`src/rtl/sr_latch_ctrl_pkg.sv`:
```
// Shared types and helpers for the SR-latch access controller.
package sr_latch_ctrl_pkg;

    typedef enum logic [2:0] {
        IDLE  = 3'd0,
        SETUP = 3'd1,
        PULSE = 3'd2,
        HOLD  = 3'd3,
        DONE  = 3'd4
    } state_t;

    typedef enum logic [1:0] {
        CMD_REFRESH = 2'b00,
        CMD_SET     = 2'b01,
        CMD_RESET   = 2'b10,
        CMD_ILLEGAL = 2'b11
    } cmd_t;

    // Wide enough to hold the longest phase length.
    function automatic int cnt_width(input int a, input int b, input int c);
        int m;
        m = a;
        if (b > m) m = b;
        if (c > m) m = c;
        return (m < 1) ? 1 : $clog2(m + 1);
    endfunction

endpackage

```
`src/rtl/rr_arb2.sv`:
```
// Two-way round-robin arbiter; the pointer moves only when a grant is taken.
module rr_arb2 (
    input  logic       clk,
    input  logic       rst_n,
    input  logic [1:0] req,
    input  logic       advance,
    output logic [1:0] grant
);

    // Index of the requester granted most recently; reset favours requester 0.
    logic last_q;

    always_comb begin
        case (req)
            2'b01:   grant = 2'b01;
            2'b10:   grant = 2'b10;
            2'b11:   grant = last_q ? 2'b01 : 2'b10;
            default: grant = 2'b00;
        endcase
    end

    always_ff @(posedge clk or negedge rst_n) begin
        if (!rst_n) begin
            last_q <= 1'b1;
        end else if (advance && (|grant)) begin
            last_q <= grant[1];
        end
    end

endmodule

```
`src/rtl/sr_latch_access_ctrl.sv`:
```
// Shares one gated SR latch between two requesters: setup, enable pulse, hold,
// then a one-cycle done, with S/R frozen whenever C is high.
module sr_latch_access_ctrl
    import sr_latch_ctrl_pkg::*;
#(
    parameter int SETUP_CYC = 2,
    parameter int PULSE_CYC = 3,
    parameter int HOLD_CYC  = 1
) (
    input  logic       clk,
    input  logic       rst_n,
    input  logic [1:0] req,
    input  logic [1:0] cmd0,
    input  logic [1:0] cmd1,
    output logic [1:0] gnt,
    output logic [1:0] done,
    output logic       err,
    output logic       busy,
    output logic       latch_s,
    output logic       latch_r,
    output logic       latch_c,
    output logic [2:0] state_dbg
);

    localparam int CW = cnt_width(SETUP_CYC, PULSE_CYC, HOLD_CYC);
    localparam logic [CW-1:0] SETUP_LAST = CW'(SETUP_CYC - 1);
    localparam logic [CW-1:0] PULSE_LAST = CW'(PULSE_CYC - 1);
    localparam logic [CW-1:0] HOLD_LAST  = CW'(HOLD_CYC - 1);

    state_t          state_q, state_d;
    logic [CW-1:0]   cnt_q, cnt_d;
    cmd_t            cmd_q, cmd_d;
    logic            owner_q, owner_d;
    logic            advance;
    logic [1:0]      arb_gnt;

    logic            active_d, busy_d, err_d, s_d, r_d, c_d;
    logic [1:0]      gnt_d, done_d;
    logic [1:0]      gnt_q, done_q;
    logic            err_q, busy_q, s_q, r_q, c_q;

    rr_arb2 u_arb (
        .clk     (clk),
        .rst_n   (rst_n),
        .req     (req),
        .advance (advance),
        .grant   (arb_gnt)
    );

    always_comb begin
        state_d = state_q;
        cnt_d   = cnt_q + 1'b1;
        cmd_d   = cmd_q;
        owner_d = owner_q;
        advance = 1'b0;
        case (state_q)
            IDLE: begin
                cnt_d = '0;
                if (|req) begin
                    advance = 1'b1;
                    owner_d = arb_gnt[1] & ~arb_gnt[0];
                    cmd_d   = owner_d ? cmd_t'(cmd1) : cmd_t'(cmd0);
                    state_d = (cmd_d == CMD_ILLEGAL) ? DONE : SETUP;
                end
            end
            SETUP: if (cnt_q == SETUP_LAST) begin
                state_d = PULSE;
                cnt_d   = '0;
            end
            PULSE: if (cnt_q == PULSE_LAST) begin
                state_d = HOLD;
                cnt_d   = '0;
            end
            HOLD: if (cnt_q == HOLD_LAST) begin
                state_d = DONE;
                cnt_d   = '0;
            end
            DONE: begin
                state_d = IDLE;
                cnt_d   = '0;
            end
            default: begin
                state_d = IDLE;
                cnt_d   = '0;
            end
        endcase
    end

    // Outputs are decoded from the next state and registered alongside it.
    always_comb begin
        active_d = (state_d == SETUP) || (state_d == PULSE) || (state_d == HOLD);
        busy_d   = (state_d != IDLE);
        gnt_d    = busy_d ? (owner_d ? 2'b10 : 2'b01) : 2'b00;
        done_d   = (state_d == DONE) ? (owner_d ? 2'b10 : 2'b01) : 2'b00;
        err_d    = (state_d == DONE) && (cmd_d == CMD_ILLEGAL);
        s_d      = active_d && (cmd_d == CMD_SET);
        r_d      = active_d && (cmd_d == CMD_RESET);
        c_d      = (state_d == PULSE);
    end

    always_ff @(posedge clk or negedge rst_n) begin
        if (!rst_n) begin
            state_q <= IDLE;
            cnt_q   <= '0;
            cmd_q   <= CMD_REFRESH;
            owner_q <= 1'b0;
            gnt_q   <= 2'b00;
            done_q  <= 2'b00;
            err_q   <= 1'b0;
            busy_q  <= 1'b0;
            s_q     <= 1'b0;
            r_q     <= 1'b0;
            c_q     <= 1'b0;
        end else begin
            state_q <= state_d;
            cnt_q   <= cnt_d;
            cmd_q   <= cmd_d;
            owner_q <= owner_d;
            gnt_q   <= gnt_d;
            done_q  <= done_d;
            err_q   <= err_d;
            busy_q  <= busy_d;
            s_q     <= s_d;
            r_q     <= r_d;
            c_q     <= c_d;
        end
    end

    assign gnt       = gnt_q;
    assign done      = done_q;
    assign err       = err_q;
    assign busy      = busy_q;
    assign latch_s   = s_q;
    assign latch_r   = r_q;
    assign latch_c   = c_q;
    assign state_dbg = state_q;

endmodule

```
`config.mk`:
```
export PLATFORM = ihp-sg13g2
export DESIGN_NAME = sr_latch_access_ctrl
export DESIGN_NICKNAME = d
export VERILOG_FILES = /design/src/rtl/sr_latch_ctrl_pkg.sv /design/src/rtl/rr_arb2.sv /design/src/rtl/sr_latch_access_ctrl.sv
export SDC_FILE = /design/constraint.sdc
export NUM_CORES = 1
export LEC_CHECK = 0
export ABC_AREA = 1
export BUFFER_PORTS_ARGS = -buffer_cell sg13g2_buf_4
export CAP_MARGIN = 20
export CORE_AREA = 20 20 83 86
export CTS_BUF_LIST = sg13g2_buf_8
export DETAILED_ROUTE_END_ITERATION = 10
export DIE_AREA = 0 0 103 106
export PLACE_DENSITY = 0.7
export SLEW_MARGIN = 20
export SYNTH_ARGS = -nofsm -noshare
export SYNTH_HDL_FRONTEND = slang
export SYNTH_HIERARCHICAL = 1
export SYNTH_SLANG_ARGS = --single-unit
```
`constraint.sdc`:
```
create_clock -name clk -period 2 [get_ports clk]
set_input_delay 0.4 -clock clk [delete_from_list [all_inputs] [get_ports clk]]
set_output_delay 0.4 -clock clk [all_outputs]
set_load 0.05 [all_outputs]
```
# Word-level counts from Yosys, hierarchy flattened
# Index checks and enable logic that the tools add are counted.
[word_totals] reg_bits=18 inputBits=8 wordCells=64
[classes] n_addsub=1 n_eq_ne=16 muxes=22 bitwise=2 n_reduce_logical=11
[ops] cell="$mux W2" count=10
[ops] cell="$mux W3" count=5
[ops] cell="$eq A2 B2 Y1 const B" count=6
[ops] cell="$eq A3 B2 Y1 const B" count=4
[ops] cell="$pmux W2 S3" count=2
[ops] cell="$pmux W3 S4" count=1
[ops] cell="$eq A2 B1 Y1 const B" count=3
[ops] cell="$eq A3 B1 Y1 const B" count=2
[ops] cell="$logic_and A1 B1 Y1" count=4
[ops] cell="$mux W1" count=4
[ops] cell="$reduce_or A2 Y1" count=2
[ops] cell="$eq A3 B3 Y1 const B" count=1
[ops] cell="$logic_not A3 Y1" count=1
[ops] cell="$reduce_bool A3 Y1" count=1
[ops] cell="$add A2 B1 Y2 const B" count=1
[ops] cell="$logic_not A2 Y1" count=1
[ops] cell="$logic_or A1 B1 Y1" count=2
[ops] cell="$and A1 B1 Y1" count=1
[ops] cell="$not A1 Y1" count=1

# Logic depth before layout (Yosys ltp)
# Gate-level depths: netlist of run 1.
[depth] depth_word=13 mapped_depth=11

# Cells and area by module
# The synthesis of run 1 kept the hierarchy.
[by_module_without_submodules] mod="sr_latch_access_ctrl" n_inst=1 cells_per_inst=85 area_per_inst_um2=1395.2
[by_module_without_submodules] mod="rr_arb2" n_inst=1 cells_per_inst=10 area_per_inst_um2=123.4

# Worst setup path after synthesis of run 1
# OpenSTA, ideal clock, no wires.
[synth_timing] path_type="input port to flip-flop" startpoint="input port req[1]" endpoint="register gnt_q[0], in the netlist gnt[0]" setup_ns=0.119 t_arrival_ns=1.075 setup_slack_ns=0.807 cell_stages=9 path_cell_list="inv_1 a21oi_1 nand2_2 nand2_1 nand2_1 nor2b_2 nor2b_2 nor2b_2 nor2b_1"
[synth_between] elab_cells_between_ends=17
[synth_lines] element="from (decl)" line="sr_latch_access_ctrl.sv:12" rtl="input logic [1:0] req,"
[synth_lines] element="$eq A2 B2 Y1 or $eq A2 B1 Y1 (tied branches)" line="rr_arb2.sv:14" rtl="case (req)"
[synth_lines] element="$pmux W2 S3 *" line="rr_arb2.sv:14"
[synth_lines] element="via arb_gnt[1]" line="sr_latch_access_ctrl.sv:35" rtl="logic [1:0] arb_gnt;"
[synth_lines] element="$and A1 B1 Y1 *" line="sr_latch_access_ctrl.sv:61" rtl="owner_d = arb_gnt[1] & ~arb_gnt[0];"
[synth_lines] element="$mux W2" line="sr_latch_access_ctrl.sv:62" rtl="cmd_d = owner_d ? cmd_t'(cmd1) : cmd_t'(cmd0);"
[synth_lines] element="$eq A2 B2 Y1" line="sr_latch_access_ctrl.sv:63" rtl="state_d = (cmd_d == CMD_ILLEGAL) ? DONE : SETUP;"
[synth_lines] element="$mux W3" line="sr_latch_access_ctrl.sv:63"
[synth_lines] element="$mux W3" line="sr_latch_access_ctrl.sv:59" rtl="if (|req) begin"
[synth_lines] element="$pmux W3 S4" line="sr_latch_access_ctrl.sv:56" rtl="case (state_q)"
[synth_lines] element="$reduce_bool A3 Y1" line="sr_latch_access_ctrl.sv:92" rtl="busy_d = (state_d != IDLE);"
[synth_lines] element="$mux W2 *" line="sr_latch_access_ctrl.sv:93" rtl="gnt_d = busy_d ? (owner_d ? 2'b10 : 2'b01) : 2'b00;"
[synth_lines] element="via gnt_d[0]" line="sr_latch_access_ctrl.sv:38" rtl="logic [1:0] gnt_d, done_d;"
[synth_lines] element="to (signal assigned)" line="sr_latch_access_ctrl.sv:119" rtl="gnt_q <= gnt_d;"
[synth_lines] element="to (decl)" line="sr_latch_access_ctrl.sv:39" rtl="logic [1:0] gnt_q, done_q;"
# The timed path passes the listed nets; every way through them passes the cells marked *.
# A chain may end at the register's enable or synchronous reset.

# Worst setup path in the final report of run 1
# Same ends and word-level chain as after synthesis.

==> results of run 1 <==
-- state kept, by name, indices dropped and copies added, names as in the netlist --
signal	cells
state_dbg	3
u_arb/last_q	1
busy	1
done	2
latch_c	1
cnt_q	2
cmd_q	2
gnt	2
latch_s	1
latch_r	1
err	1
owner_q	1
-- power by group through the flow --
| stage | clock network (W) | logic, W | registers, W |
|---|---|---|---|
| 2_1_floorplan | 0 | 0.000264 | 0.000857 |
| 3_5_place_dp | 0 | 0.000558 | 0.000741 |
| 6_report | 0.000280 | 0.000551 | 0.000736 |
| 5_1_grt | 0.000300 | 0.000605 | 0.000747 |
| 4_1_cts | 0.000286 | 0.000558 | 0.000738 |
| 3_3_place_gp | 0 | 0.000548 | 0.000739 |
-- metal layers --
metal | up-vias | share of wire, %
Metal5 | - | 0
Metal3 | 9 | 42
Metal1 | 366 | -
Metal4 | 0 | 1.3
Metal2 | 277 | 56
-- tightest hold or removal path: stages (launching register included) --
cell	delay, ps
dfrbpq_1	200
nand2_1	50
nand2_1	40
-- kinds of logic (layout without fill, tap and decap cells) --
group                  after synthesis  after routing  synth area share, %
AO/OA/AOI/OAI                        8              8                5.255
buffers and inverters               18             47                7.049
AND/OR/NAND/NOR                     51             51                29.63
flip-flops                          18             18                58.07
-- worst paths after layout --
path                                 to  slack (ps)  depth (start not counted)
max                              gnt[0]         780                         10
min                        u_arb/last_q         330                          2
max reg2reg                      gnt[0]         890                          9
min reg2reg                u_arb/last_q         330                          2
max in group asynchronous      cnt_q[0]        1260                          2
min in group asynchronous      cmd_q[0]         440                          1
-- metrics by stage --
| step | power [W] | utilization (%) |
|---|---|---|
| after detailed placement | 0.001299 | 48.13 |
| after floorplan | 0.001121 | - |
| after global placement | 0.001287 | 48.13 |
| final | 0.001566 | 51.54 |
| after global routing | 0.001651 | 51.54 |
| after CTS | 0.001583 | 51.54 |
-- placed cells by master, fill, tap and decap left out, drive strengths merged --
cell,Yosys,layout
buf,0,27
inv,18,20
dfrbpq,18,18
nand2,17,17
nor2,12,12
nand3,11,11
nor2b,7,7
a21oi,4,4
o21ai,3,3
nor3,3,3
nand2b,1,1
a22oi,1,1
-- area by class of cell --
cell class	count	area, µm²
clock buffer	5	117.9
timing repair buffer	22	297.6
fill	223	1829
inverter	18	107.1
multi-input combinational	59	529.8
sequential	18	881.8
clock inverter	2	10.89
==> impl_metrics.ini, run 1 <==
[global_route]
grtUsagemetal4_pct = 0
grt_pass1_wl_um = 3895
use_metal2_pct = 9.195
busiest_layer = Metal2
grt_start_max_net_pins = 9
overflow = 0
grt_util_metal3_pct = 4.937
grt_pass1_vias = 684
grt_usage_pct = 3.372
grt_antenna_before_repair = 0

[pwr]
leakagePower_nw = 126.3
p_sw_w = 0.0004908
peakVddDrop_v = 0.005333
p_seq_share_pct = 47.0
p_int_w = 0.001076
p_sw_share_pct = 31.33
combPwrFrac_pct = 35.2
powerDensity_mw_per_mm2 = 805.4
power_frac_clock_pct = 17.9

[cts]
clk_latency_ps = 140
cts_tree = done
cts_inserted_buffers = 5
cts_buffer_depth = 2
postCtsSetupBuffers = 0
clockRootBuffer = buf_8
cts.sinks = 18
htree_levels = 2
hold_buffers = 0
ctsResizeCount = 0
clkTransAtPathRegs_ps = 20

[yosys]
synth_common_cells = dfrbpq_1, inv_1, nand2_1
synthTopCellsByArea = dfrbpq_1, nand3_1, nand2_1
syn_area_mm2 = 0.001519
ys_seq_elements = 18
synthesis.instances = 95
ys_seq_area_share_pct = 58.07
yosysMostFrequentCell = dfrbpq_1
yosysUniqueCellTypes = 18
synthFlopType = dfrbpq_1
ys_warn_count = 4
synth_top_area_cell = dfrbpq_1
yosys.area.top_type_share_pct = 58.07
synth_nets = 103
synth_area_per_cell_um2 = 15.99

[drt]
drc = 0
vias = 652
dr.pass1.iters = 4
wl_per_cell_um = 19.31
routed-wl-metal4_um = 31
wl_metal2_um = 1351
drtIter0Drc = 28
wl_metal3_um = 1013
wirelength_um = 2395
viasPerCell = 5.258
antenna_left = 0

[outcome]
status = complete, no violations

[sta]
slew-limit-headroom_pct = 90.75
rsz0062_at_grt = no
finalCriticalPeriod_ps = 1223
setup_viol = 0
tightest_slew_ps = 231.9
fmax_mhz = 817.8
slew_viol_final = 0
hold_viol = 0
drv_fanout = 0
period_share_pct = 61.14
fin_ws_ps = 777.2
tns_ps = 0
hold_slack_ps = 329.6
fin_skew_ps = 1.800

[run]
maxCapViolations = 0

[floorplan]
fp.dieArea_mm2 = 0.01092
rows = 16
tapCellCount = 0
core-area_mm2 = 0.003774
dieWidth_um = 103
io_pins = 20
initial_core_util_pct = 40.24
die_y_um = 106

[placed_design]
dpl.hpwl_um = 1916
dp_cells = 117
placed_area_mm2 = 0.001816
io_buffer_count = 19
gp_congestion = 0.4920
dp_slack_ps = 627.3

[setup_path]
r2r_start = u_arb/last_q
critical_path.max_fanout = 5
cp.arrival_ps = 1250
required_ps = 2020
crit_type = primary input to register
cp_slowest_stage_delay_ps = 150
startpoint = req[1]
cp-end-kind = register
crit_family = simple AND/OR/NAND/NOR gates
startpoint_type = primary input
cp_cell_sequence = buf_4 -> inv_1 -> a21oi_1 -> nand2_2 -> nand2_1 -> nand2_1 -> nor2b_2 -> nor2b_2 -> nor2b_2 -> nor2b_1
worst_path_most_repeated_cell = nor2b_2
critPathBufInv = 2
crit_slowest_cell = nor2b_2

[finish]
syn_to_final_growth_pct = 28.08
drive_above_1_share_pct = 30.65
final_area_mm2 = 0.001945
nNetsFinal = 132
n_antenna_cell = 0
final_cell_count_no_fill = 124

[worst_hold_path]
min_from = u_arb/last_q
hold_class = register to register
No activity file was read; power rests on OpenSTA's default activity.
==> run 2: changes to the inputs <==
==> constraint.sdc (replaced) <==
create_clock -name clk -period 1.3 [get_ports clk]
set_input_delay 0.26 -clock clk [delete_from_list [all_inputs] [get_ports clk]]
set_output_delay 0.26 -clock clk [all_outputs]
set_load 0.05 [all_outputs]
==> run 2 against run 1 <==
Via count down 2.5%; worst setup slack worse by 620 ps; first-iteration DRC count down 7.1%; count of clock-buffer cells in the layout unchanged; final cell count unchanged; clock skew up 0.75 ps; clock power up 54%; non-clock buffer count unchanged; register-to-register slack worse by 730 ps; sequential share of layout area unchanged; critical path type is now register to register; largest cell class unchanged; largest power group unchanged.
==> impl_metrics.ini, run 2 (synthesis gave the netlist of run 1 again) <==
[drt]
wirelength_um = 2390
viasPerCell = 5.129
dr.pass1.iters = 4
antenna_left = 0
vias = 636
wl_per_cell_um = 19.27
drc = 0
drtIter0Drc = 26

[pwr]
power_frac_clock_pct = 17.9
powerDensity_mw_per_mm2 = 1240
combPwrFrac_pct = 35.1
p_seq_share_pct = 47.0
leakagePower_nw = 125.5
peakVddDrop_v = 0.01264
p_sw_share_pct = 31.38
p_int_w = 0.001655
p_sw_w = 0.0007570

[finish]
final_cell_count_no_fill = 124
syn_to_final_growth_pct = 28.08
n_antenna_cell = 0
largest_register_ffs = 3
drive_above_1_share_pct = 30.65
final_util_pct = 51.54
layout_common_cells = buf_4, dfrbpq_1, inv_1
nNetsFinal = 132
regArea_um2 = 881.8
multi_input_area_um2 = 529.8
final_common_cell = buf_4
fillCellCount = 227

[cts]
clkTransAtPathRegs_ps = 30
cts_buffer_depth = 2
cts_inserted_buffers = 5
clk_latency_ps = 140
hold_buffers = 0
clockRootBuffer = buf_8
cts.sinks = 18
ctsResizeCount = 0
htree_levels = 2
postCtsSetupBuffers = 0
cts_tree = done

[worst_hold_path]
hold_class = primary input to asynchronous set/reset pin

[global_route]
grt_pass1_vias = 680
overflow = 0
grt_antenna_before_repair = 0
grt_pass1_wl_um = 3873
grt_usage_pct = 3.372
grt_start_max_net_pins = 9

[setup_path]
cp.arrival_ps = 1160
rr_endpoint = gnt[0]
r2r_start = u_arb/last_q
worst-r2r-cell-count = 9
required_ps = 1320
cp-end-kind = register
r2r_setup_slack_ps = 160
crit_type = register to register
critical_path.max_fanout = 5
startpoint_type = register

[sta]
rsz0062_at_grt = no
slew-limit-headroom_pct = 90.76
tns_ps = 0
slew_viol_final = 0
hold_slack_ps = 302.6
setup_viol = 0
fin_skew_ps = 2.547
drv_fanout = 0
hold_viol = 0
tightest_slew_ps = 231.6
period_share_pct = 87.55
fin_ws_ps = 161.9
finalCriticalPeriod_ps = 1138
fmax_mhz = 878.6

[floorplan]
rows = 16
tapCellCount = 0
io_pins = 20
fp.dieArea_mm2 = 0.01092
core-area_mm2 = 0.003774
initial_core_util_pct = 40.24
dieWidth_um = 103
die_y_um = 106

[placed_design]
dp_cells = 117
gp_congestion = 0.4923
dp_slack_ps = 57.37
dpl.hpwl_um = 1908
io_buffer_count = 19

[run]
maxCapViolations = 0

[outcome]
status = complete, no violations
==> run 2: cell counts in the layout (fill, tap and decap cells not counted) <==
No cell type changed its count.
==> run 2: critical path, stage by stage, from the launching register on <==
cell      delay [ps]
dfrbpq_1         230
inv_4             40
a21oi_1          130
nand2_2          100
nand2_1           40
nand2_1           80
nor2b_2          100
nor2b_2          100
nor2b_2          150
nor2b_1           50
==> run 2: cell type report <==
class,instances,share of cell area (%)
inverters,18,5.504
clock inverters,2,0.5597
flip-flops and latches,18,45.34
repair buffers,22,15.30
clock buffers,5,6.063
multi-input cells,59,27.24
==> run 2: metrics by stage <==
stage,area [µm²],power (W)
2_1_floorplan,1519,0.001725
3_3_place_gp,1816,0.001978
3_5_place_dp,1816,0.001998
4_1_cts,1945,0.002435
5_1_grt,1945,0.002545
6_report,1945,0.002412
==> run 2: routing by layer <==
metal	vias to the layer above	wire length [µm]	global-route usage, %
Metal3	4	971	4.806
Metal2	265	1398	9.379
Metal4	0	20	0
Metal1	367	-	-
Metal5	-	0	0
==> run 2: worst max-delay path by stage <==
stage | start | to | slack [ps] | cells after the start
2_1_floorplan | state_dbg[2] | gnt[0] | 250 | 8
5_1_grt | u_arb/last_q | gnt[0] | 70 | 9
6_report | u_arb/last_q | gnt[0] | 160 | 9
3_5_place_dp | req[1] | gnt[0] | 60 | 10
4_1_cts | u_arb/last_q | gnt[0] | 160 | 9
3_3_place_gp | req[1] | gnt[0] | 120 | 10
==> run 2: power groups by stage <==
stage	registers [W]	clock network, W	logic (W)
floorplan	0.00132	0	0.000406
global placement	0.00114	0	0.000842
detailed placement	0.00114	0	0.000858
CTS	0.00114	0.000439	0.000861
global route	0.00115	0.000463	0.000936
finish	0.00113	0.000431	0.000847
